Note: the PDK is modified. The flow below ran on ASAP7 with modified .lib files, in which the cells' delays, pin capacitances and power were randomly rescaled. The results are therefore not those of the original ASAP7. The other PDK files (.lef, .gds, wire RC) are unchanged.

File: src/rtl/patternbuf_shadow_pkg.sv
// rtl/patternbuf_shadow_pkg.sv - shared sizing helper for the pattern buffer
package patternbuf_shadow_pkg;

    function automatic int frame_bits(input int width, input int size);
        return width * size;
    endfunction

endpackage

File: src/rtl/patternbuf_shadow_if.sv
// rtl/patternbuf_shadow_if.sv - serial load, commit and field read signals of the pattern buffer
interface patternbuf_shadow_if
    import patternbuf_shadow_pkg::*;
#(
    parameter int BUF_WIDTH = 8,
    parameter int BUF_SIZE  = 32,
    parameter int PTR_W     = $clog2(BUF_SIZE),
    parameter int CNT_W     = $clog2(frame_bits(BUF_WIDTH, BUF_SIZE) + 1)
);
    logic                 ssel;
    logic                 sin;
    logic                 sout;
    logic                 commit;
    logic [PTR_W-1:0]     fieldp;
    logic [BUF_WIDTH-1:0] field_byte;
    logic                 frame_full;
    logic                 active_valid;
    logic                 overflow;
    logic                 commit_err;
    logic [CNT_W-1:0]     bit_count;

    modport master (
        output ssel, sin, commit, fieldp,
        input  sout, field_byte, frame_full, active_valid, overflow, commit_err, bit_count
    );

    modport slave (
        input  ssel, sin, commit, fieldp,
        output sout, field_byte, frame_full, active_valid, overflow, commit_err, bit_count
    );

endinterface

File: src/rtl/patternbuf_rdmux.sv
// rtl/patternbuf_rdmux.sv - combinational one-hot read mux over the flattened active bank
module patternbuf_rdmux #(
    parameter int BUF_WIDTH = 8,
    parameter int BUF_SIZE  = 32,
    parameter int PTR_W     = $clog2(BUF_SIZE)
) (
    input  logic [BUF_WIDTH*BUF_SIZE-1:0] data,
    input  logic [PTR_W-1:0]              sel,
    output logic [BUF_WIDTH-1:0]          q
);

    // No entry matches an out-of-range pointer, so the OR reduction yields zero.
    always_comb begin
        q = '0;
        for (int i = 0; i < BUF_SIZE; i++) begin
            q = q | ({BUF_WIDTH{sel == PTR_W'(i)}} & data[i*BUF_WIDTH +: BUF_WIDTH]);
        end
    end

endmodule

File: src/rtl/patternbuf_shadow.sv
// rtl/patternbuf_shadow.sv - shadow shift chain with validated commit into a registered-read active bank
module patternbuf_shadow
    import patternbuf_shadow_pkg::*;
#(
    parameter int BUF_WIDTH = 8,
    parameter int BUF_SIZE  = 32,
    parameter int PTR_W     = $clog2(BUF_SIZE),
    parameter int CNT_W     = $clog2(frame_bits(BUF_WIDTH, BUF_SIZE) + 1)
) (
    input  logic               sclk,
    input  logic               rstn,
    patternbuf_shadow_if.slave bus
);

    localparam int               FRAME     = frame_bits(BUF_WIDTH, BUF_SIZE);
    localparam logic [CNT_W-1:0] FRAME_CNT = CNT_W'(FRAME);

    logic [BUF_WIDTH-1:0] shadow [BUF_SIZE];
    logic [BUF_WIDTH-1:0] active [BUF_SIZE];
    logic [FRAME-1:0]     active_flat;
    logic [CNT_W-1:0]     cnt;
    logic [CNT_W-1:0]     cnt_next;
    logic                 full;
    logic                 do_commit;
    logic [BUF_WIDTH-1:0] rd_data;
    logic [BUF_WIDTH-1:0] field_q;
    logic                 valid_q;
    logic                 ovf_q;
    logic                 cerr_q;

    assign full      = (cnt == FRAME_CNT);
    assign do_commit = bus.commit & full;

    // A commit restarts the frame; a shift on the same edge is its first bit.
    always_comb begin
        cnt_next = cnt;
        if (do_commit) begin
            cnt_next = bus.ssel ? CNT_W'(1) : '0;
        end else if (bus.ssel && !full) begin
            cnt_next = cnt + CNT_W'(1);
        end
    end

    always_ff @(posedge sclk or negedge rstn) begin
        if (!rstn) begin
            for (int i = 0; i < BUF_SIZE; i++) begin
                shadow[i] <= '0;
            end
        end else if (bus.ssel) begin
            shadow[0] <= {shadow[0][BUF_WIDTH-2:0], bus.sin};
            for (int i = 1; i < BUF_SIZE; i++) begin
                shadow[i] <= {shadow[i][BUF_WIDTH-2:0], shadow[i-1][BUF_WIDTH-1]};
            end
        end
    end

    always_ff @(posedge sclk or negedge rstn) begin
        if (!rstn) begin
            for (int i = 0; i < BUF_SIZE; i++) begin
                active[i] <= '0;
            end
        end else if (do_commit) begin
            for (int i = 0; i < BUF_SIZE; i++) begin
                active[i] <= shadow[i];
            end
        end
    end

    always_ff @(posedge sclk or negedge rstn) begin
        if (!rstn) begin
            cnt     <= '0;
            valid_q <= 1'b0;
            ovf_q   <= 1'b0;
            cerr_q  <= 1'b0;
        end else begin
            cnt     <= cnt_next;
            valid_q <= valid_q | do_commit;
            ovf_q   <= ovf_q | (bus.ssel & full);
            cerr_q  <= cerr_q | (bus.commit & ~full);
        end
    end

    always_comb begin
        active_flat = '0;
        for (int i = 0; i < BUF_SIZE; i++) begin
            active_flat[i*BUF_WIDTH +: BUF_WIDTH] = active[i];
        end
    end

    patternbuf_rdmux #(
        .BUF_WIDTH (BUF_WIDTH),
        .BUF_SIZE  (BUF_SIZE),
        .PTR_W     (PTR_W)
    ) u_rdmux (
        .data (active_flat),
        .sel  (bus.fieldp),
        .q    (rd_data)
    );

    // Reads the pre-commit bank when a commit lands on the same edge.
    always_ff @(posedge sclk or negedge rstn) begin
        if (!rstn) begin
            field_q <= '0;
        end else begin
            field_q <= rd_data;
        end
    end

    assign bus.sout         = shadow[BUF_SIZE-1][BUF_WIDTH-1];
    assign bus.field_byte   = field_q;
    assign bus.frame_full   = full;
    assign bus.active_valid = valid_q;
    assign bus.overflow     = ovf_q;
    assign bus.commit_err   = cerr_q;
    assign bus.bit_count    = cnt;

endmodule

File: src/flat_wrapper.sv
// flat-port wrapper written by rule: the top's interface ports become plain ports
module patternbuf_shadow_flat import patternbuf_shadow_pkg::*;
#(
    parameter int BUF_WIDTH = 8,
    parameter int BUF_SIZE  = 32,
    parameter int PTR_W     = $clog2(BUF_SIZE),
    parameter int CNT_W     = $clog2(frame_bits(BUF_WIDTH, BUF_SIZE) + 1)
)
  (sclk, rstn, bus_ssel, bus_sin, bus_commit, bus_fieldp, bus_sout, bus_field_byte, bus_frame_full, bus_active_valid, bus_overflow, bus_commit_err, bus_bit_count);
  patternbuf_shadow_if #(.BUF_WIDTH(BUF_WIDTH), .BUF_SIZE(BUF_SIZE), .PTR_W(PTR_W), .CNT_W(CNT_W)) bus_i ();
  input  logic sclk;
  input  logic rstn;
  input wire logic [$bits(bus_i.ssel)-1:0] bus_ssel;
  input wire logic [$bits(bus_i.sin)-1:0] bus_sin;
  input wire logic [$bits(bus_i.commit)-1:0] bus_commit;
  input wire logic [$bits(bus_i.fieldp)-1:0] bus_fieldp;
  output wire logic [$bits(bus_i.sout)-1:0] bus_sout;
  output wire logic [$bits(bus_i.field_byte)-1:0] bus_field_byte;
  output wire logic [$bits(bus_i.frame_full)-1:0] bus_frame_full;
  output wire logic [$bits(bus_i.active_valid)-1:0] bus_active_valid;
  output wire logic [$bits(bus_i.overflow)-1:0] bus_overflow;
  output wire logic [$bits(bus_i.commit_err)-1:0] bus_commit_err;
  output wire logic [$bits(bus_i.bit_count)-1:0] bus_bit_count;
  assign bus_i.ssel = bus_ssel;
  assign bus_i.sin = bus_sin;
  assign bus_i.commit = bus_commit;
  assign bus_i.fieldp = bus_fieldp;
  assign bus_sout = bus_i.sout;
  assign bus_field_byte = bus_i.field_byte;
  assign bus_frame_full = bus_i.frame_full;
  assign bus_active_valid = bus_i.active_valid;
  assign bus_overflow = bus_i.overflow;
  assign bus_commit_err = bus_i.commit_err;
  assign bus_bit_count = bus_i.bit_count;
  patternbuf_shadow #(.BUF_WIDTH(BUF_WIDTH), .BUF_SIZE(BUF_SIZE), .PTR_W(PTR_W), .CNT_W(CNT_W)) u_core (.sclk(sclk), .rstn(rstn), .bus(bus_i));
endmodule
File: config.mk
export PLATFORM = asap7
export DESIGN_NAME = patternbuf_shadow_flat
export DESIGN_NICKNAME = d
export VERILOG_FILES = /design/src/rtl/patternbuf_shadow_pkg.sv /design/src/rtl/patternbuf_shadow_if.sv /design/src/rtl/patternbuf_rdmux.sv /design/src/rtl/patternbuf_shadow.sv /design/src/flat_wrapper.sv
export SDC_FILE = /design/constraint.sdc
export NUM_CORES = 1
export LEC_CHECK = 0
export BC_NLDM_LIB_FILES = /design/modified/asap7sc7p5t_AO_RVT_FF_nldm_211120.lib /design/modified/asap7sc7p5t_INVBUF_RVT_FF_nldm_220122.lib /design/modified/asap7sc7p5t_OA_RVT_FF_nldm_211120.lib /design/modified/asap7sc7p5t_SIMPLE_RVT_FF_nldm_211120.lib /design/modified/asap7sc7p5t_SEQ_RVT_FF_nldm_220123.lib
export BUFFER_PORTS_ARGS = -buffer_cell BUFx2_ASAP7_75t_R
export CORE_MARGIN = 1
export CORE_UTILIZATION = 49
export CORNER = BC
export CTS_BUF_LIST = BUFx8_ASAP7_75t_R
export DETAILED_ROUTE_END_ITERATION = 10
export GPL_TIMING_DRIVEN = 1
export PLACE_DENSITY = 0.75
export RECOVER_POWER = 100
export SLEW_MARGIN = 20
export SYNTH_ARGS = -nofsm -noshare
export SYNTH_HDL_FRONTEND = slang
export SYNTH_SLANG_ARGS = --single-unit
File: constraint.sdc
# times in ps, capacitances in fF
create_clock -name sclk -period 190 [get_ports sclk]
set_clock_uncertainty 10 [all_clocks]
set_input_delay 28.5 -clock sclk [delete_from_list [all_inputs] [get_ports sclk]]
set_output_delay 28.5 -clock sclk [all_outputs]
set_load 2 [all_outputs]
File: asap7_excerpts/config.mk
# From asap7/config.mk (excerpt)
# The design's config.mk overrides what is set with ?=.
export DONT_USE_CELLS          = *x1p*_ASAP7* *xp*_ASAP7*
export DONT_USE_CELLS          += SDF* ICG*
export MIN_ROUTING_LAYER       ?= M2
export MIN_CLK_ROUTING_LAYER   ?= M4
export MAX_ROUTING_LAYER       ?= M7
File: asap7_excerpts/tech.lef
# From asap7/lef/asap7_tech_1x_201209.lef (excerpt)
LAYER M1
  TYPE ROUTING ;
  DIRECTION VERTICAL ;
  PITCH 0.036 ;
  WIDTH 0.018 ;
END M1
LAYER M2
  TYPE ROUTING ;
  DIRECTION HORIZONTAL ;
  WIDTH 0.018 ;
  PITCH 0.045 0.036 ;
END M2
LAYER M3
  TYPE ROUTING ;
  DIRECTION VERTICAL ;
  PITCH 0.036 ;
  WIDTH 0.018 ;
END M3
LAYER M4
  TYPE ROUTING ;
  DIRECTION HORIZONTAL ;
  PITCH 0.048 ;
  WIDTH 0.024 ;
END M4
LAYER M5
  TYPE ROUTING ;
  DIRECTION VERTICAL ;
  PITCH 0.048 ;
  WIDTH 0.024 ;
END M5
LAYER M6
  TYPE ROUTING ;
  DIRECTION HORIZONTAL ;
  PITCH 0.064 ;
  WIDTH 0.032 ;
END M6
LAYER M7
  TYPE ROUTING ;
  DIRECTION VERTICAL ;
  PITCH 0.064 ;
  WIDTH 0.032 ;
  TYPE ROUTING ;
  DIRECTION VERTICAL ;
END M7
# From asap7/lef/asap7sc7p5t_28_R_1x_220121a.lef (excerpt)
SITE asap7sc7p5t
  CLASS CORE ;
  SIZE 0.054 BY 0.270 ;
END asap7sc7p5t
File: asap7_excerpts/setRC.tcl
# From asap7/setRC.tcl (excerpt)
# kohm/um and fF/um, for estimates until the routed wires are extracted.
set_layer_rc -layer M2 -resistance 4.62311E-02 -capacitance 1.84542E-01
set_layer_rc -layer M3 -resistance 3.63251E-02 -capacitance 1.53955E-01
set_layer_rc -layer M4 -resistance 2.03083E-02 -capacitance 1.89434E-01
set_layer_rc -layer M5 -resistance 1.93005E-02 -capacitance 1.71593E-01
set_layer_rc -layer M6 -resistance 1.18619E-02 -capacitance 1.76146E-01
set_layer_rc -layer M7 -resistance 1.25311E-02 -capacitance 1.47030E-01
set_wire_rc -signal -resistance 3.23151E-02 -capacitance 1.73323E-01
set_wire_rc -clock -resistance 5.13971E-02 -capacitance 1.44549E-01
File: asap7_excerpts/modified/cells.lib
/* modified .lib: these are not the original PDK's values */
/* Excerpt of the modified library that the flow read. Cells: for some kinds of gate, the type with
   the most instances after synthesis of run 1. It also covers part of the worst setup path after
   synthesis of run 1. Delay tables are given for some arcs of that path, cut to the rows and
   columns near its slews and loads. Where several tables fit an arc's edges, the slowest sets its
   delay; tables that set no delay on this path are left out. Further tables are examples, with
   their first few index points only. Units and nominal conditions, the same in each file, are given
   once. Other cells, attributes and tables are omitted. */
/* /design/modified/asap7sc7p5t_AO_RVT_FF_nldm_211120.lib (modified) */
library (asap7sc7p5t_AO_RVT_FF_nldm_211120) {
  delay_model : table_lookup;
  capacitive_load_unit (1,ff);
  leakage_power_unit : "1pW";
  time_unit : "1ps";
  voltage_unit : "1V";
  nom_voltage : 0.77;
  lu_table_template (delay_template_7x7_x1) {
    variable_1 : input_net_transition;
    variable_2 : total_output_net_capacitance;
  }
  power_lut_template (power_template_7x7_x1) {
    variable_1 : input_transition_time;
    variable_2 : total_output_net_capacitance;
  }
  cell (AOI21x1_ASAP7_75t_R) {
    area : 0.11664;
    leakage_power () {
      value : 70.2896;
    }
    pin (Y) {
      direction : output;
      function : "(!A1 * !B) + (!A2 * !B)";
      timing () {
        related_pin : "A1";
        timing_sense : negative_unate;
        timing_type : combinational;
        cell_rise (delay_template_7x7_x1) {
          index_1 ("5, 10, 20");
          index_2 ("0.36, 0.72, 1.44");
          values ( \
            "3.58088, 4.20262, 5.38725", \
            "4.14501, 4.83619, 6.04134", \
            "4.91683, 5.71269, 7.13358" \
          );
        }
      }
      internal_power () {
        related_pin : "B";
        when : "(!A1 * !A2)";
        rise_power (power_template_7x7_x1) {
          index_1 ("5, 10, 20");
          index_2 ("0.36, 0.72, 1.44");
          values ( \
            "0.21112, 0.214228, 0.217459", \
            "0.207567, 0.209292, 0.212334", \
            "0.210326, 0.210943, 0.21205" \
          );
        }
      }
    }
    pin (A1) {
      direction : input;
      capacitance : 1.54974;
      rise_capacitance : 1.5291;
      fall_capacitance : 1.54974;
    }
    pin (A2) {
      direction : input;
      capacitance : 1.36221;
      rise_capacitance : 1.36105;
      fall_capacitance : 1.36221;
    }
    pin (B) {
      direction : input;
      capacitance : 1.55202;
      rise_capacitance : 1.55202;
      fall_capacitance : 1.54891;
    }
  }
}
/* /design/modified/asap7sc7p5t_INVBUF_RVT_FF_nldm_220122.lib (modified) */
library (asap7sc7p5t_INVBUF_RVT_FF_nldm_211120) {
  lu_table_template (delay_template_7x7_x1) {
    variable_1 : input_net_transition;
    variable_2 : total_output_net_capacitance;
  }
  cell (BUFx2_ASAP7_75t_R) {
    area : 0.0729;
    leakage_power () {
      value : 121.77;
    }
    pin (Y) {
      direction : output;
      function : "A";
      timing () {
        related_pin : "A";
        timing_sense : positive_unate;
        timing_type : combinational;
        cell_fall (delay_template_7x7_x1) {
          index_1 ("5, 10");
          index_2 ("5.76, 11.52");
          values ( \
            "19.421, 26.363", \
            "21.0313, 27.9712" \
          );
        }
      }
    }
    pin (A) {
      direction : input;
      capacitance : 0.807859;
      rise_capacitance : 0.807859;
      fall_capacitance : 0.807388;
    }
  }
  cell (INVx1_ASAP7_75t_R) {
    area : 0.04374;
    leakage_power () {
      value : 43.0534;
    }
    pin (Y) {
      direction : output;
      function : "!A";
      timing () {
        related_pin : "A";
        timing_sense : negative_unate;
        timing_type : combinational;
        cell_fall (delay_template_7x7_x1) {
          index_1 ("5, 10, 20");
          index_2 ("1.44, 2.88, 5.76");
          values ( \
            "6.50637, 9.92394, 16.7272", \
            "8.09544, 11.5971, 18.3341", \
            "10.3634, 14.6461, 21.6742" \
          );
        }
      }
    }
    pin (A) {
      direction : input;
      capacitance : 0.984551;
      rise_capacitance : 0.984496;
      fall_capacitance : 0.984551;
    }
  }
}
/* /design/modified/asap7sc7p5t_OA_RVT_FF_nldm_211120.lib (modified) */
library (asap7sc7p5t_OA_RVT_FF_nldm_211120) {
  lu_table_template (delay_template_7x7_x1) {
    variable_1 : input_net_transition;
    variable_2 : total_output_net_capacitance;
  }
  cell (OA21x2_ASAP7_75t_R) {
    area : 0.10206;
    leakage_power () {
      value : 81.6912;
    }
    pin (Y) {
      direction : output;
      function : "(A1 * B) + (A2 * B)";
    }
    pin (A1) {
      direction : input;
      capacitance : 0.618357;
      rise_capacitance : 0.61012;
      fall_capacitance : 0.618357;
    }
    pin (A2) {
      direction : input;
      capacitance : 0.64849;
      rise_capacitance : 0.64849;
      fall_capacitance : 0.648421;
    }
    pin (B) {
      direction : input;
      capacitance : 0.636321;
      rise_capacitance : 0.636321;
      fall_capacitance : 0.629252;
    }
  }
  cell (OA22x2_ASAP7_75t_R) {
    area : 0.1458;
    pin (Y) {
      direction : output;
      function : "(A1 * B1) + (A1 * B2) + (A2 * B1) + (A2 * B2)";
      timing () {
        related_pin : "A2";
        timing_sense : positive_unate;
        timing_type : combinational;
        when : "(!A1 * B1 * !B2)";
        cell_fall (delay_template_7x7_x1) {
          index_1 ("20, 40");
          index_2 ("1.44, 2.88, 5.76");
          values ( \
            "21.9577, 24.5507, 28.8384", \
            "26.9021, 29.5977, 33.9822" \
          );
        }
      }
    }
    pin (A1) {
      direction : input;
      capacitance : 0.610814;
      rise_capacitance : 0.603169;
      fall_capacitance : 0.610814;
    }
    pin (A2) {
      direction : input;
      capacitance : 0.649591;
      rise_capacitance : 0.649288;
      fall_capacitance : 0.649591;
    }
    pin (B1) {
      direction : input;
      capacitance : 0.563203;
      rise_capacitance : 0.563203;
      fall_capacitance : 0.562858;
    }
    pin (B2) {
      direction : input;
      capacitance : 0.618206;
      rise_capacitance : 0.618206;
      fall_capacitance : 0.611621;
    }
  }
}
/* /design/modified/asap7sc7p5t_SIMPLE_RVT_FF_nldm_211120.lib (modified) */
library (asap7sc7p5t_SIMPLE_RVT_FF_nldm_250407) {
  lu_table_template (delay_template_7x7) {
    variable_1 : input_net_transition;
    variable_2 : total_output_net_capacitance;
  }
  power_lut_template (power_template_7x7) {
    variable_1 : input_transition_time;
    variable_2 : total_output_net_capacitance;
  }
  cell (AND3x1_ASAP7_75t_R) {
    area : 0.08748;
    cell_leakage_power : 78.6684;
    leakage_power () {
      value : 78.6684;
    }
    pin (Y) {
      direction : output;
      function : "(A * B * C)";
      internal_power () {
        related_pin : "C";
        rise_power (power_template_7x7) {
          index_1 ("5, 10, 20");
          index_2 ("0.72, 1.44");
          values ( \
            "0.23176, 0.238054", \
            "0.224926, 0.231152", \
            "0.218586, 0.222659" \
          );
        }
      }
    }
    pin (A) {
      direction : input;
      capacitance : 0.640256;
      rise_capacitance : 0.639374;
      fall_capacitance : 0.640256;
    }
    pin (B) {
      direction : input;
      capacitance : 0.600198;
      rise_capacitance : 0.600198;
      fall_capacitance : 0.58925;
    }
    pin (C) {
      direction : input;
      capacitance : 0.632509;
      rise_capacitance : 0.632509;
      fall_capacitance : 0.620808;
    }
  }
  cell (AND4x1_ASAP7_75t_R) {
    area : 0.10206;
    pin (Y) {
      direction : output;
      function : "(A * B * C * D)";
      timing () {
        related_pin : "B";
        timing_sense : positive_unate;
        timing_type : combinational;
        cell_fall (delay_template_7x7) {
          index_1 ("5, 10");
          index_2 ("0.72, 1.44");
          values ( \
            "9.77914, 11.4936", \
            "11.269, 12.9858" \
          );
        }
      }
    }
    pin (A) {
      direction : input;
      capacitance : 0.644438;
      rise_capacitance : 0.64326;
      fall_capacitance : 0.644438;
    }
    pin (B) {
      direction : input;
      capacitance : 0.601582;
      rise_capacitance : 0.601582;
      fall_capacitance : 0.59125;
    }
    pin (C) {
      direction : input;
      capacitance : 0.599869;
      rise_capacitance : 0.599869;
      fall_capacitance : 0.588619;
    }
    pin (D) {
      direction : input;
      capacitance : 0.617455;
      rise_capacitance : 0.617455;
      fall_capacitance : 0.605491;
    }
  }
  cell (NAND2x1_ASAP7_75t_R) {
    area : 0.08748;
    cell_leakage_power : 84.7064;
    leakage_power () {
      value : 84.7064;
    }
    pin (Y) {
      direction : output;
      function : "(!A) + (!B)";
      timing () {
        related_pin : "B";
        timing_sense : negative_unate;
        timing_type : combinational;
        cell_rise (delay_template_7x7) {
          index_1 ("5, 10");
          index_2 ("0.72, 1.44");
          values ( \
            "4.29843, 5.73534", \
            "5.38467, 6.84231" \
          );
        }
      }
    }
    pin (A) {
      direction : input;
      capacitance : 1.07898;
      rise_capacitance : 1.07898;
      fall_capacitance : 1.04531;
    }
    pin (B) {
      direction : input;
      capacitance : 1.08055;
      rise_capacitance : 1.07894;
      fall_capacitance : 1.08055;
    }
  }
  cell (OR4x1_ASAP7_75t_R) {
    area : 0.10206;
    cell_leakage_power : 85.3626;
    leakage_power () {
      value : 85.3626;
    }
    pin (Y) {
      direction : output;
      function : "(A) + (B) + (C) + (D)";
    }
    pin (A) {
      direction : input;
      capacitance : 0.93941;
      rise_capacitance : 0.93941;
      fall_capacitance : 0.937193;
    }
    pin (B) {
      direction : input;
      capacitance : 0.877512;
      rise_capacitance : 0.861066;
      fall_capacitance : 0.877512;
    }
    pin (C) {
      direction : input;
      capacitance : 0.875638;
      rise_capacitance : 0.857522;
      fall_capacitance : 0.875638;
    }
    pin (D) {
      direction : input;
      capacitance : 0.901533;
      rise_capacitance : 0.881838;
      fall_capacitance : 0.901533;
    }
  }
  cell (OR5x1_ASAP7_75t_R) {
    area : 0.11664;
    pin (Y) {
      direction : output;
      function : "(A) + (B) + (C) + (D) + (E)";
      timing () {
        related_pin : "D";
        timing_sense : positive_unate;
        timing_type : combinational;
        cell_fall (delay_template_7x7) {
          index_1 ("10, 20, 40");
          index_2 ("0.72, 1.44");
          values ( \
            "20.1277, 22.129", \
            "21.1693, 23.1705", \
            "22.927, 24.9464" \
          );
        }
      }
    }
    pin (A) {
      direction : input;
      capacitance : 0.811296;
      rise_capacitance : 0.811296;
      fall_capacitance : 0.808573;
    }
    pin (B) {
      direction : input;
      capacitance : 0.747144;
      rise_capacitance : 0.73085;
      fall_capacitance : 0.747144;
    }
    pin (C) {
      direction : input;
      capacitance : 0.744278;
      rise_capacitance : 0.727194;
      fall_capacitance : 0.744278;
    }
    pin (D) {
      direction : input;
      capacitance : 0.744858;
      rise_capacitance : 0.726447;
      fall_capacitance : 0.744858;
    }
    pin (E) {
      direction : input;
      capacitance : 0.803158;
      rise_capacitance : 0.783574;
      fall_capacitance : 0.803158;
    }
  }
  cell (TIEHIx1_ASAP7_75t_R) {
    area : 0.04374;
    cell_leakage_power : 0.838901;
    leakage_power () {
      value : 0.838901;
    }
    pin (H) {
      direction : output;
      function : "1";
    }
  }
  cell (XNOR2x2_ASAP7_75t_R) {
    area : 0.16038;
    cell_leakage_power : 185.238;
    leakage_power () {
      value : 185.238;
    }
    pin (Y) {
      direction : output;
      function : "(A * B) + (!A * !B)";
      timing () {
        related_pin : "A";
        timing_sense : non_unate;
        timing_type : combinational;
        cell_rise (delay_template_7x7) {
          index_1 ("5, 10");
          index_2 ("1.44, 2.88");
          values ( \
            "12.2338, 13.5716", \
            "12.9155, 14.2565" \
          );
        }
      }
    }
    pin (A) {
      direction : input;
      capacitance : 1.32033;
      rise_capacitance : 1.31251;
      fall_capacitance : 1.32033;
    }
    pin (B) {
      direction : input;
      capacitance : 1.23749;
      rise_capacitance : 1.23749;
      fall_capacitance : 1.12022;
    }
  }
}
/* /design/modified/asap7sc7p5t_SEQ_RVT_FF_nldm_220123.lib (modified) */
library (asap7sc7p5t_SEQ_RVT_FF_nldm_220123) {
  lu_table_template (delay_template_7x7) {
    variable_1 : input_net_transition;
    variable_2 : total_output_net_capacitance;
  }
  power_lut_template (passive_power_template_7x1) {
    variable_1 : input_transition_time;
  }
  cell (DFFASRHQNx1_ASAP7_75t_R) {
    area : 0.37908;
    leakage_power () {
      value : 259.313;
    }
    pin (QN) {
      direction : output;
      function : "IQN";
      timing () {
        related_pin : "CLK";
        timing_sense : non_unate;
        timing_type : rising_edge;
        cell_rise (delay_template_7x7) {
          index_1 ("5, 10");
          index_2 ("0.72, 1.44");
          values ( \
            "19.9497, 21.8569", \
            "20.7679, 22.6805" \
          );
        }
      }
    }
    pin (CLK) {
      direction : input;
      capacitance : 0.588688;
      rise_capacitance : 0.588688;
      fall_capacitance : 0.588461;
      internal_power () {
        when : "(!D * !RESETN * !SETN * !QN)";
        rise_power (passive_power_template_7x1) {
          index_1 ("5, 10");
          values ( \
            "0.264255, 0.260431" \
          );
        }
      }
    }
    pin (D) {
      direction : input;
      capacitance : 0.729412;
      rise_capacitance : 0.729412;
      fall_capacitance : 0.725998;
    }
    pin (RESETN) {
      direction : input;
      capacitance : 0.939404;
      rise_capacitance : 0.939404;
      fall_capacitance : 0.936355;
    }
    pin (SETN) {
      direction : input;
      capacitance : 1.36242;
      rise_capacitance : 1.35967;
      fall_capacitance : 1.36242;
    }
    ff (IQN,IQNN) {
      clear : "!SETN";
      clocked_on : "CLK";
      next_state : "!D";
      preset : "!RESETN";
    }
  }
}
(results with the modified .lib)
* Word-level counts from Yosys, hierarchy flattened
Index checks and enable logic that the tools add are counted.
** Operators by class
- Bitwise logic cells :: 70
- Reductions and logical operators :: 4
- Equality and inequality tests :: 32
- Multiplexer cells :: 3
- $add $sub $neg :: 1
** Operator list (count)
- $and A8 B8 Y8 :: 32
- $or A8 B8 Y8 :: 31
- $eq A5 B5 Y1 const B :: 16
- $eq A5 B4 Y1 const B :: 8
- $eq A5 B3 Y1 const B :: 4
- $mux W9 :: 2
- $eq A5 B2 Y1 const B :: 2
- $add A9 B1 Y9 const B :: 1
- $eq A9 B9 Y1 const B :: 1
- $eq A5 B1 Y1 const B :: 1
- $logic_not A5 Y1 :: 1
- $and A1 B1 Y1 :: 3
- $or A1 B1 Y1 :: 3
- $reduce_bool A2 Y1 :: 1
- $logic_and A1 B1 Y1 :: 1
- $logic_not A1 Y1 :: 1
- $mux W1 :: 1
- $not A1 Y1 :: 1
** Storage, ports and cells
- Output and inout bits :: 22
- Word-level logic and storage cells :: 179
- Bits in registers :: 532

* Depth between registers and ports, before layout
Gate-level depths: netlist of run 1.
- Depth in word-level cells :: 33
- Depth in mapped cells :: 8
- Gate-level depth less buffers :: 6

* Modules after synthesis
A second synthesis of run 1 with hierarchy kept.
** Unflattened totals
- Cells, all modules :: 2457
- Area, all modules :: 361.686 um^2
** Modules (own cells, without submodules)
- patternbuf_shadow :: times used 1, cells an instance 2223, area an instance 336.725 um^2
- patternbuf_rdmux :: times used 1, cells an instance 234, area an instance 24.961 um^2

* Worst setup path after synthesis of run 1
No wires, ideal clock.
- Kind :: input -> register
- Start :: input bus_fieldp[3]
- End :: register u_core.field_q[5], in the netlist u_core.bus.field_byte[5]
- Stages on the path :: 8
- Required time :: 172.1 ps
- Arrival :: 173.5 ps
- Slack :: -1.4 ps
- Cell sequence :: BUFx3 -> INVx1 -> OR5x1 -> BUFx2 -> OA22x2 -> OA211x2 -> AND4x1 -> NAND2x1
** On the way
- Cells in the longest elaborated chain, start to end :: 33
** Ends and longest elaborated chain
- start: declaration :: RTL line flat_wrapper.sv:16 : input wire logic [$bits(bus_i.fieldp)-1:0] bus_fieldp;
- $eq A5 B1 Y1 or $logic_not A5 Y1 (tied branches) :: RTL line patternbuf_rdmux.sv:16 : q = q | ({BUF_WIDTH{sel == PTR_W'(i)}} & data[i*BUF_WIDTH +: BUF_WIDTH]);
- $and A8 B8 Y8 :: RTL line patternbuf_rdmux.sv:16
- $or A8 B8 Y8 (30 in a row) :: RTL line patternbuf_rdmux.sv:16
- $or A8 B8 Y8 (*) :: RTL line patternbuf_rdmux.sv:16
- named net u_core.rd_data[5] :: RTL line patternbuf_shadow.sv:25 : logic [BUF_WIDTH-1:0] rd_data;
- end signal: assignment :: RTL line patternbuf_shadow.sv:105 : field_q <= rd_data;
- end: declaration :: RTL line patternbuf_shadow.sv:26 : logic [BUF_WIDTH-1:0] field_q;
Mark *: on every way through the listed nets, which the timed path passes. The rest lies on a longest branch.
A chain may end at the register's enable or synchronous reset.

* Final worst setup path of run 1
- Start :: register u_core.cnt[6], in the netlist u_core.bus.bit_count[6]
- End :: output bus_frame_full
** On the way
- Cells in the longest elaborated chain, start to end :: 1
** Ends and longest elaborated chain
- start: declaration :: RTL line patternbuf_shadow.sv:21 : logic [CNT_W-1:0] cnt;
- start signal: assignment :: RTL line patternbuf_shadow.sv:76 : cnt <= cnt_next;
- $eq A9 B9 Y1 :: RTL line patternbuf_shadow.sv:31 : assign full = (cnt == FRAME_CNT);
- end: declaration :: RTL line flat_wrapper.sv:19 : output wire logic [$bits(bus_i.frame_full)-1:0] bus_frame_full;
Every way passes these cells.

* Cells and area after synthesis of run 1, for the excerpt's cell types
** Instances and area
- DFFASRHQNx1 :: count 532, total area 201.671 um^2
- AOI21x1 :: count 416, total area 48.522 um^2
- AND3x1 :: count 225, total area 19.683 um^2
- BUFx2 :: count 118, total area 8.602 um^2
- NAND2x1 :: count 105, total area 9.185 um^2
- OA21x2 :: count 96, total area 9.798 um^2
- OA22x2 :: count 64, total area 9.331 um^2
- INVx1 :: count 59, total area 2.581 um^2
- OR4x1 :: count 27, total area 2.756 um^2
- AND4x1 :: count 21, total area 2.143 um^2
- OR5x1 :: count 12, total area 1.400 um^2
- XNOR2x2 :: count 5, total area 0.802 um^2
- TIEHIx1 :: count 1, total area 0.044 um^2
- types not in the excerpt (15) :: count 325, total area 33.884 um^2
- total :: count 2006, total area 350.401 um^2

* Cell delays on the worst setup path before layout of run 1
No wires, ideal clock.
** Launch
- Kind :: input -> register
- Input arrival :: 28.5 ps
** Arcs
- BUFx3 :: pins A to Y, edge in and out rise to rise, input transition 0.0 ps, fanout 9, load capacitance 8.02 fF, arc delay 16.8 ps
- INVx1 :: pins A to Y, edge in and out rise to fall, input transition 19.0 ps, fanout 7, load capacitance 5.61 fF, arc delay 21.0 ps
- OR5x1 :: pins D to Y, edge in and out fall to fall, input transition 30.8 ps, fanout 1, load capacitance 0.81 fF, arc delay 22.4 ps
- BUFx2 :: pins A to Y, edge in and out fall to fall, input transition 7.6 ps, fanout 8, load capacitance 7.25 fF, arc delay 22.0 ps
- OA22x2 :: pins A2 to Y, edge in and out fall to fall, input transition 20.9 ps, fanout 1, load capacitance 0.44 fF, arc delay 20.4 ps
- OA211x2 :: pins C to Y, edge in and out fall to fall, input transition 6.3 ps, fanout 1, load capacitance 0.59 fF, arc delay 25.8 ps
- AND4x1 :: pins B to Y, edge in and out fall to fall, input transition 9.1 ps, fanout 1, load capacitance 1.08 fF, arc delay 11.9 ps
- NAND2x1 :: pins B to Y, edge in and out fall to rise, input transition 7.2 ps, fanout 1, load capacitance 0.73 fF, arc delay 4.8 ps
** End of the path
- Arrival :: 173.5 ps
- Required time :: 172.1 ps
- Slack :: -1.4 ps

(results with the modified .lib)
==> results of run 1 <==
worst paths after layout:
path | startpoint | to | slack, ps | cells past startpoint
max in group asynchronous | rstn | u_core.shadow[210] | 25 | 4
min | bus_commit | u_core.bus.active_valid | 4 | 4
min reg2reg | u_core.active[116] | u_core.active[116] | 12 | 1
max | u_core.bus.bit_count[6] | bus_frame_full | -47 | 5
min in group asynchronous | rstn | u_core.active[130] | 32 | 4
max reg2reg | u_core.bus.bit_count[6] | u_core.active[107] | -46 | 9
cells by family after synthesis:
family	after synthesis	synth area share, %
compound gates	644	22.0
xor+xnor	5	0.229
buf+inv	209	4.45
flops	532	57.6
other cells	1	0.0125
simple gates	615	15.7
layout by cell type, fill, tap and decap left out, drive strengths merged:
cell type  instances
AND3             225
OAI22             46
INV               84
OA22              64
OR5               12
AND5               1
TIEHI            532
OR4               27
OAI21              5
AO21               4
BUF              356
OR2               10
XNOR2              5
AND4              21
OA222              7
OR3               15
AOI21            416
NAND3              2
OA211              6
DFFASRHQN        532
OA21              96
AND2             196
NAND2            107
power groups by stage:
stage                     Combinational [W]  Sequential (W)  Clock (W)
after floorplan                    0.000879         0.00394          0
after global placement              0.00118         0.00400          0
after detailed placement            0.00120         0.00401          0
after CTS                           0.00125         0.00394    0.00256
after global routing                0.00130         0.00397    0.00269
final                               0.00124         0.00395    0.00257
cell type report:
class | count | area [um^2] | share of cell area, %
inverters | 59 | 2.60 | 0.613
clock inverters | 25 | 1.22 | 0.289
multi-input cells | 1265 | 136 | 32.2
clock buffers | 62 | 10.8 | 2.56
repair buffers | 294 | 40.2 | 9.50
tie cells | 532 | 23.3 | 5.50
well taps | 246 | 7.17 | 1.69
flip-flops and latches | 532 | 202 | 47.6
repair_timing:
item                                    in CTS  in global routing
endpoints found under the setup margin     247                262
endpoints found under the hold margin      142                  0
setup buffers                               42                  2
gates cloned                                44                  0
gates resized for setup                    245                  7
hold buffers                                11                  0
pin swaps                                   32                  2
per-stage QoR:
step | power, W | std cells | hold WS (ps) | worst slack (ps)
finish | 0.00776 | 3015 | 4.33 | -47.3
global route | 0.00796 | 3015 | 2.63 | -51.0
CTS | 0.00774 | 3018 | 1.44 | -47.1
detailed placement | 0.00521 | 2835 | 11.4 | -18.1
global placement | 0.00518 | 2835 | 11.1 | -17.7
floorplan | 0.00482 | 2537 | 9.37 | 1.67
worst register-to-register path, stage by stage, from the launching register on:
cell	delay (ps)
DFFASRHQNx1	24
AND4x1	21
AND3x1	17
AND4x2	28
BUFx3	26
NAND2x2	17
BUFx6f	26
BUFx12f	15
BUFx12f	36
AOI21x1	7
sequential cells by signal (all words and copies together) (netlist names):
| signal | count |
|---|---|
| u_core.bus.bit_count | 9 |
| u_core.active | 256 |
| u_core.bus.commit_err | 1 |
| u_core.bus.sout | 1 |
| u_core.bus.overflow | 1 |
| u_core.bus.active_valid | 1 |
| u_core.bus.field_byte | 8 |
| u_core.shadow | 255 |
routing by layer:
layer	wire length (um)	vias up	track usage, %
M7	0	-	0
M6	5	0	0
M5	226	6	2.33
M4	1420	195	4.23
M3	4760	2363	27.8
M2	2800	14000	31.1
M1	-	7923	-
==> metrics.cfg, run 1 <==
[status]
status = finished, violations left
violations = capacitance limit, setup timing

[cts]
clockRootBuffer = BUFx8
clkSlewWorstSetupHoldPaths_ps = 15
clock_path_buffers = 3
cts_buffers = 49
cts_tree = done
cts_num_sinks = 532
clk_latency_ps = 76
htree_levels = 2

[worst_setup_path]
crit_type = flip-flop to output port
crit_top_cell = BUFx6f
start_kind = flip-flop
cp.arrival_ps = 199
crit_buf_inv = 2
end_kind = output port
crit_fanout = 2
cp_top_family = simple AND/OR/NAND/NOR gates
crit_required_ps = 152
crit_slowest_cell = AND4x2
path_cells = AND4x1 -> AND3x1 -> AND4x2 -> BUFx6f -> BUFx6f
slowest_delay_ps = 28

[logic_synthesis]
synth_seq_area_share_pct = 57.6
syn_inst = 2006
syn_avg_cell_area_um2 = 0.175
syn_area_um2 = 350
yosysMostFrequentCell = DFFASRHQNx1
synth_ff_type = DFFASRHQNx1
ys_ff_latch = 532
yosys.area.top_type = DFFASRHQNx1
synth_common_cells = DFFASRHQNx1 (532), AOI21x1 (416), AND3x1 (225), AND2x2 (196), BUFx2 (118)
synth_top_area_share_pct = 57.6
synthArstFlopShare_pct = 100
yosys_warnings = 1
ys_top_cells_by_area = DFFASRHQNx1 (58%), AOI21x1 (14%), AND3x1 (5.6%), AND2x2 (4.9%), OA21x2 (2.8%)
synth_cell_types = 28

[placed_design]
port_buffers = 31
hpwl_um = 6230
place.gp.congestion = 0.643
placed_area_um2 = 390

[cells_and_area]
area.growth.synth_to_final_pct = 20.8
fillers = 3205
antenna_cells = 0
fin_nets = 2743
post-route-util_pct = 60.0
stdcell_area_um2 = 423
drive_above_1_share_pct = 28.3

[routing]
antenna_left = 0
drc = 0
vias = 24500
drt-wirelength-per-cell_um = 3.06
first_pass_iters = 5
drtIter0Drc = 825
vias_per_cell = 8.12
routed_wl_um = 9220

[timing]
drv_slew = 0
fin_ws_ps = -47.3
rsz0062_at_grt = true
worstMarginPinSlew_ps = 268
period_minus_slack_ps = 237
finalCritPeriodShare_pct = 125
hold_viol = 0
report.final.setup_viol = 261
timing.slew.headroom_pct = 16.2
fmaxAchievable_mhz = 4210
tns_ps = -8880

[pwr]
p_switching_w = 0.00302
ir_drop_mv = 12.3
swShare_pct = 39.0
pwr-share-clk_pct = 33.1
leakage_nw = 327
p_seq_share_pct = 50.9
p_comb_share_pct = 16.0
power.density_mw_per_mm2 = 18300
p_int_w = 0.00474

[global_routing]
first_global_vias = 21300
grt_use_total_pct = 13.3
grt_first_pass_wirelength_um = 13600
grt_overflow_total = 0
grt_max_degree = 91

[hold_path]
hold_path_class = primary input to flip-flop

[floorplan]
die_y_um = 28.7
core-area_um2 = 706
start_util_pct = 49.6
row_count = 98
die_w_um = 28.7
die_area_um2 = 826
io_pins = 32

[job]
drv_cap = 1

No activity file was read; power rests on OpenSTA's default activity.
==> run 2: changes to the inputs <==
ABC_AREA = 1   (was unset)
CORE_UTILIZATION = 50   (was 49)
PLACE_DENSITY = 0.76   (was 0.75)
(results with the modified .lib)
==> metrics.cfg, run 2 <==
[worst_setup_path]
cp_top_family = simple AND/OR/NAND/NOR gates
slowest_delay_ps = 27
path_cells = INVx2 -> OR3x2 -> NOR2x2 -> BUFx6f
crit_buf_inv = 2
crit_required_ps = 152
end_kind = output port
crit_fanout = 6
cp.arrival_ps = 154
start_kind = flip-flop
crit_slowest_cell = DFFASRHQNx1
crit_type = flip-flop to output port

[logic_synthesis]
synth_common_cells = DFFASRHQNx1 (532), NOR2x1 (510), INVx1 (357), AO21x1 (312), NAND2x1 (229)
ys_top_cells_by_area = DFFASRHQNx1 (51%), NOR2x1 (11%), NAND3x1 (8.5%), AO21x1 (6.9%), NAND2x1 (5.1%)
synth_cell_types = 27
synth_ff_type = DFFASRHQNx1
yosys_warnings = 1
synth_seq_area_share_pct = 51.1
syn_avg_cell_area_um2 = 0.149
synth_top_area_share_pct = 51.1
syn_inst = 2655
yosys.area.top_type = DFFASRHQNx1
ys_ff_latch = 532
syn_area_um2 = 395
synthArstFlopShare_pct = 100
yosysMostFrequentCell = DFFASRHQNx1

[cts]
cts_buffers = 49
clkSlewWorstSetupHoldPaths_ps = 16
clockRootBuffer = BUFx8
cts_num_sinks = 532
clk_latency_ps = 75
cts_tree = done
htree_levels = 2
clock_path_buffers = 3

[routing]
drt-wirelength-per-cell_um = 1.98
drc = 0
routed_wl_um = 7050
vias_per_cell = 6.70
vias = 23900
first_pass_iters = 6
antenna_left = 0
drtIter0Drc = 725

[global_routing]
grt_first_pass_wirelength_um = 11200
m2_usage_pct = 24.7
gr-usage-m4_pct = 1.61
busiest_layer = M2
grt_use_total_pct = 9.49
grt_use_m3_pct = 18.9
grt_overflow_total = 0
first_global_vias = 21300
grt_max_degree = 82

[timing]
hold_viol = 0
period_minus_slack_ps = 193
fin_ws_ps = -2.98
timing.slew.headroom_pct = 14.9
fmaxAchievable_mhz = 5180
worstMarginPinSlew_ps = 272
report.final.setup_viol = 1
whs_ps = 4.57
rsz0062_at_grt = true
drv_slew = 0
finalCritPeriodShare_pct = 102

[status]
status = finished, violations left
violations = setup timing

[floorplan]
io_pins = 32
die_area_um2 = 905
die_y_um = 30.1
die_w_um = 30.1
row_count = 103
core-area_um2 = 779
start_util_pct = 50.6

[pwr]
leakage_nw = 238
ir_drop_mv = 9.24
total_power_w = 0.00936
power.density_mw_per_mm2 = 21200

[cells_and_area]
fillers = 4011
regMostFlops = u_core.active
antenna_cells = 0
stdcell_area_um2 = 441
fin_nets = 3287
mostFrequentLayoutCells = DFFASRHQNx1 (532), TIEHIx1 (532), NOR2x1 (510)
area.growth.synth_to_final_pct = 11.7
post-route-util_pct = 56.6
largest_reg_flops = 256
drive_above_1_share_pct = 15.1

[placed_design]
port_buffers = 31
place.gp.congestion = 0.557
placed_area_um2 = 429
place_ws_ps = 7.65
hpwl_um = 5130

[hold_path]
hold_path_class = primary input to flip-flop

[job]
drv_cap = 0

-- run 2: cell types whose count changed after synthesis, sizes merged, moves of 13 or more --
cell	before	now
AO21	4	412
OR3	15	2
OA22	64	0
NAND2	106	232
AOI21	416	77
INV	59	361
AND2	196	78
NAND3	2	210
AND4	21	0
OAI22	46	0
OA21	96	32
AND3	225	0
NOR2	0	513
-- run 2: through the flow --
stage,cells,TNS (ps)
after CTS,3569,-6.50
after global routing,3570,-45.8
after global placement,3459,0
after detailed placement,3459,0
after floorplan,3186,0
final,3570,-2.98
-- run 2: logic make-up after synthesis --
family	after synthesis	share of synthesized area [%]
AO/OA/AOI/OAI	524	12.7
XOR/XNOR	8	0.325
buffers and inverters	520	8.03
flip-flops	532	51.1
other	1	0.0111
AND/OR/NAND/NOR	1070	27.8
-- run 2: final timing paths --
path,startpoint,to,slack [ps],depth (start not counted)
setup / recovery,u_core.bus.bit_count[6],bus_frame_full,-3,4
min in group asynchronous,rstn,u_core.active[250],21,5
setup reg to reg,u_core.bus.bit_count[0],u_core.active[181],0.7,9
hold reg to reg,u_core.shadow[219],u_core.shadow[220],9,1
hold / removal,bus_fieldp[2],u_core.bus.field_byte[0],5,8
max in group asynchronous,rstn,u_core.shadow[176],6,7
-- run 2: layer usage --
metal | routed length (um) | share of wire [%]
M2 | 2760 | 39
M4 | 666 | 9.4
M5 | 126 | 1.8
M6 | 0 | 0
M3 | 3500 | 50
M7 | 0 | 0
-- run 2: repair_timing --
action                                  in CTS  in global routing
endpoints found under the setup margin       1                 22
gates resized for setup                      1                  2
pin swaps                                    3                  2
hold buffers                                17                  0
endpoints found under the hold margin      232                  0
setup buffers                                8                  1
-- run 2: worst min-delay path, cell delays in order --
cell	delay, ps
BUFx2	16
OR2x2	19
OR4x1	9
NAND2x1	4
NOR2x1	5
NAND2x1	4
NOR2x1	4
NAND2x1	3
-- run 2: power breakdown --
| group | total, W | internal (W) | switching (W) |
|---|---|---|---|
| combinational | 0.00245 | 0.000775 | 0.00167 |
| clock | 0.00257 | 0.000900 | 0.00167 |
| sequential | 0.00434 | 0.00360 | 0.000749 |
-- run 2: layout make-up --
type / instances / area [um^2] / share of cell area [%]
multi-input cells: 1602 / 161 / 36.6
clock buffers: 64 / 11.2 / 2.54
inverters: 361 / 15.9 / 3.61
flip-flops and latches: 532 / 202 / 45.8
clock inverters: 22 / 1.04 / 0.235
repair buffers: 199 / 19.0 / 4.31
well taps: 258 / 7.52 / 1.71
tie cells: 532 / 23.3 / 5.28
==> run 3: changes to the inputs <==
==> constraint.sdc (replaced) <==
# times in ps, capacitances in fF
create_clock -name sclk -period 190 [get_ports sclk]
set_clock_uncertainty 10 [all_clocks]
set_input_delay 19 -clock sclk [delete_from_list [all_inputs] [get_ports sclk]]
set_output_delay 19 -clock sclk [all_outputs]
set_load 2 [all_outputs]
(results with the modified .lib)
==> metrics.cfg, run 3 (same netlist as run 2, synthesis figures left out) <==
[worst_setup_path]
reg2reg_slack_ps = -0.7
crit_type = flip-flop to flip-flop
startpoint = u_core.bus.bit_count[4]
end_kind = flip-flop
slowest_delay_ps = 30
crit_fanout = 48
reg2reg_depth = 8
path_cells = NAND2x1 -> NOR2x1 -> NAND2x2 -> NOR2x2 -> NAND2x2 -> BUFx3 -> BUFx24 -> OA21x2
r2r_start = u_core.bus.bit_count[4]
start_kind = flip-flop
crit_slowest_cell = DFFASRHQNx1
crit_required_ps = 242
cp.arrival_ps = 243
crit_top_cell = NAND2x2
r2r_end = u_core.active[6]

[global_routing]
first_global_vias = 21300
grt_first_pass_wirelength_um = 11100
grt_overflow_total = 0
grt_use_total_pct = 9.39
grt_max_degree = 81

[cts]
cts_buffers = 50
cts_tree = done
clk_latency_ps = 76
clkSlewWorstSetupHoldPaths_ps = 15
htree_levels = 2
clock_path_buffers = 3
clockRootBuffer = BUFx8
cts_num_sinks = 532

[cells_and_area]
fin_nets = 3271
drive_above_1_share_pct = 15.1
stdcell_area_um2 = 442
final_cells = 3554
antenna_cells = 0
area.growth.synth_to_final_pct = 12.1
largest_reg_flops = 256
mostFrequentLayoutCells = DFFASRHQNx1 (532), TIEHIx1 (532), NOR2x1 (510)
regMostFlops = u_core.active

[job]
drv_cap = 0

[placed_design]
hpwl_um = 4940
placed_area_um2 = 428
dp.cells = 3437
place_ws_ps = 5.69
place.gp.congestion = 0.564
port_buffers = 31

[pwr]
p_seq_share_pct = 45.8
pwr-share-clk_pct = 28.5
p_comb_share_pct = 25.7
power.density_mw_per_mm2 = 21400
ir_drop_mv = 8.86
swShare_pct = 43.4
leakage_nw = 241
p_int_w = 0.00535
p_switching_w = 0.00410

[routing]
antenna_left = 0
routed_wl_um = 6990
drtIter0Drc = 692
drt-wirelength-per-cell_um = 1.97
vias = 23800
drc = 0
first_pass_iters = 4
vias_per_cell = 6.70

[timing]
worstMarginPinSlew_ps = 297
tns_ps = -3.51
finalCritPeriodShare_pct = 100
fmaxAchievable_mhz = 5240
period_minus_slack_ps = 191
report.final.setup_viol = 8
drv_slew = 0
timing.slew.headroom_pct = 7.22
rsz0062_at_grt = true
fin_ws_ps = -0.735
hold_viol = 0

[floorplan]
die_area_um2 = 905
die_w_um = 30.1
row_count = 103
die_y_um = 30.1
core-area_um2 = 779
io_pins = 32
start_util_pct = 50.6

[hold_path]
hold_path_class = primary input to asynchronous set/reset pin

[status]
violations = setup timing
status = finished, violations left

-- run 3: cell count changes in the layout (fill, tap and decap cells not counted), sizes merged --
cell,previous run,this run
INV,383,378
BUF,263,252
-- run 3: repair_timing --
action                                 4_1_cts  5_1_grt
pin swaps                                    2        0
endpoints found under the hold margin      406        0
setup buffers                                3        3
setup endpoints to repair                    5       94
hold buffers                                24        0
gates resized for setup                      2        5
cloned                                       0        0
-- run 3: worst max path at each step --
stage / endpoint / slack (ps) / depth (start not counted)
CTS: bus_frame_full / 0.4 / 4
global route: u_core.active[162] / -4 / 8
detailed placement: u_core.active[239] / 6 / 9
finish: u_core.active[6] / -0.7 / 8
floorplan: u_core.active[192] / 23 / 9
global placement: u_core.active[128] / 7 / 8
-- run 3: power by group through the flow --
stage | Sequential (W) | Combinational, W | Clock, W
final | 0.00433 | 0.00243 | 0.00269
after global routing | 0.00438 | 0.00256 | 0.00285
after CTS | 0.00433 | 0.00243 | 0.00272
after detailed placement | 0.00440 | 0.00239 | 0
after global placement | 0.00439 | 0.00237 | 0
after floorplan | 0.00433 | 0.00199 | 0
-- run 3: routing by layer --
metal  up-vias  GRT usage, %  part of all wire, %  wire length, um
M3        1191          18.8                   50             3470
M1        8958             -                    -                -
M4         111          1.51                  9.5              663
M5           2          1.56                  2.0              139
M7           -             0                    0                0
M6           0             0                    0                0
M2       13500          24.4                   39             2720
-- run 3: through the flow --
stage | util (%) | total power [W] | hold slack, ps
after floorplan | - | 0.00631 | -0.128
after global placement | 55.0 | 0.00675 | 13.2
after detailed placement | 55.0 | 0.00679 | 13.1
after CTS | 56.9 | 0.00949 | 2.74
after global routing | 56.7 | 0.00979 | 4.22
final | 56.7 | 0.00945 | 5.63
-- run 3: critical path, delay by kind of cell, from the launching register on --
kind | cells | cell delay [ps]
AOI/OAI and AO/OA | 1 | 25
and+or+nand+nor | 5 | 53
buffers and inverters | 2 | 44
DFF | 1 | 30
-- run 3: final cells by class --
cell class / count / area, um^2
Clock buffer: 70 / 12.2
Clock inverter: 17 / 1.01
Fill cell: 4034 / 337
Inverter: 361 / 15.9
Multi-Input combinational cell: 1602 / 161
Sequential cell: 532 / 202
Tap cell: 258 / 7.52
Tie cell: 532 / 23.3
Timing Repair Buffer: 182 / 19.5
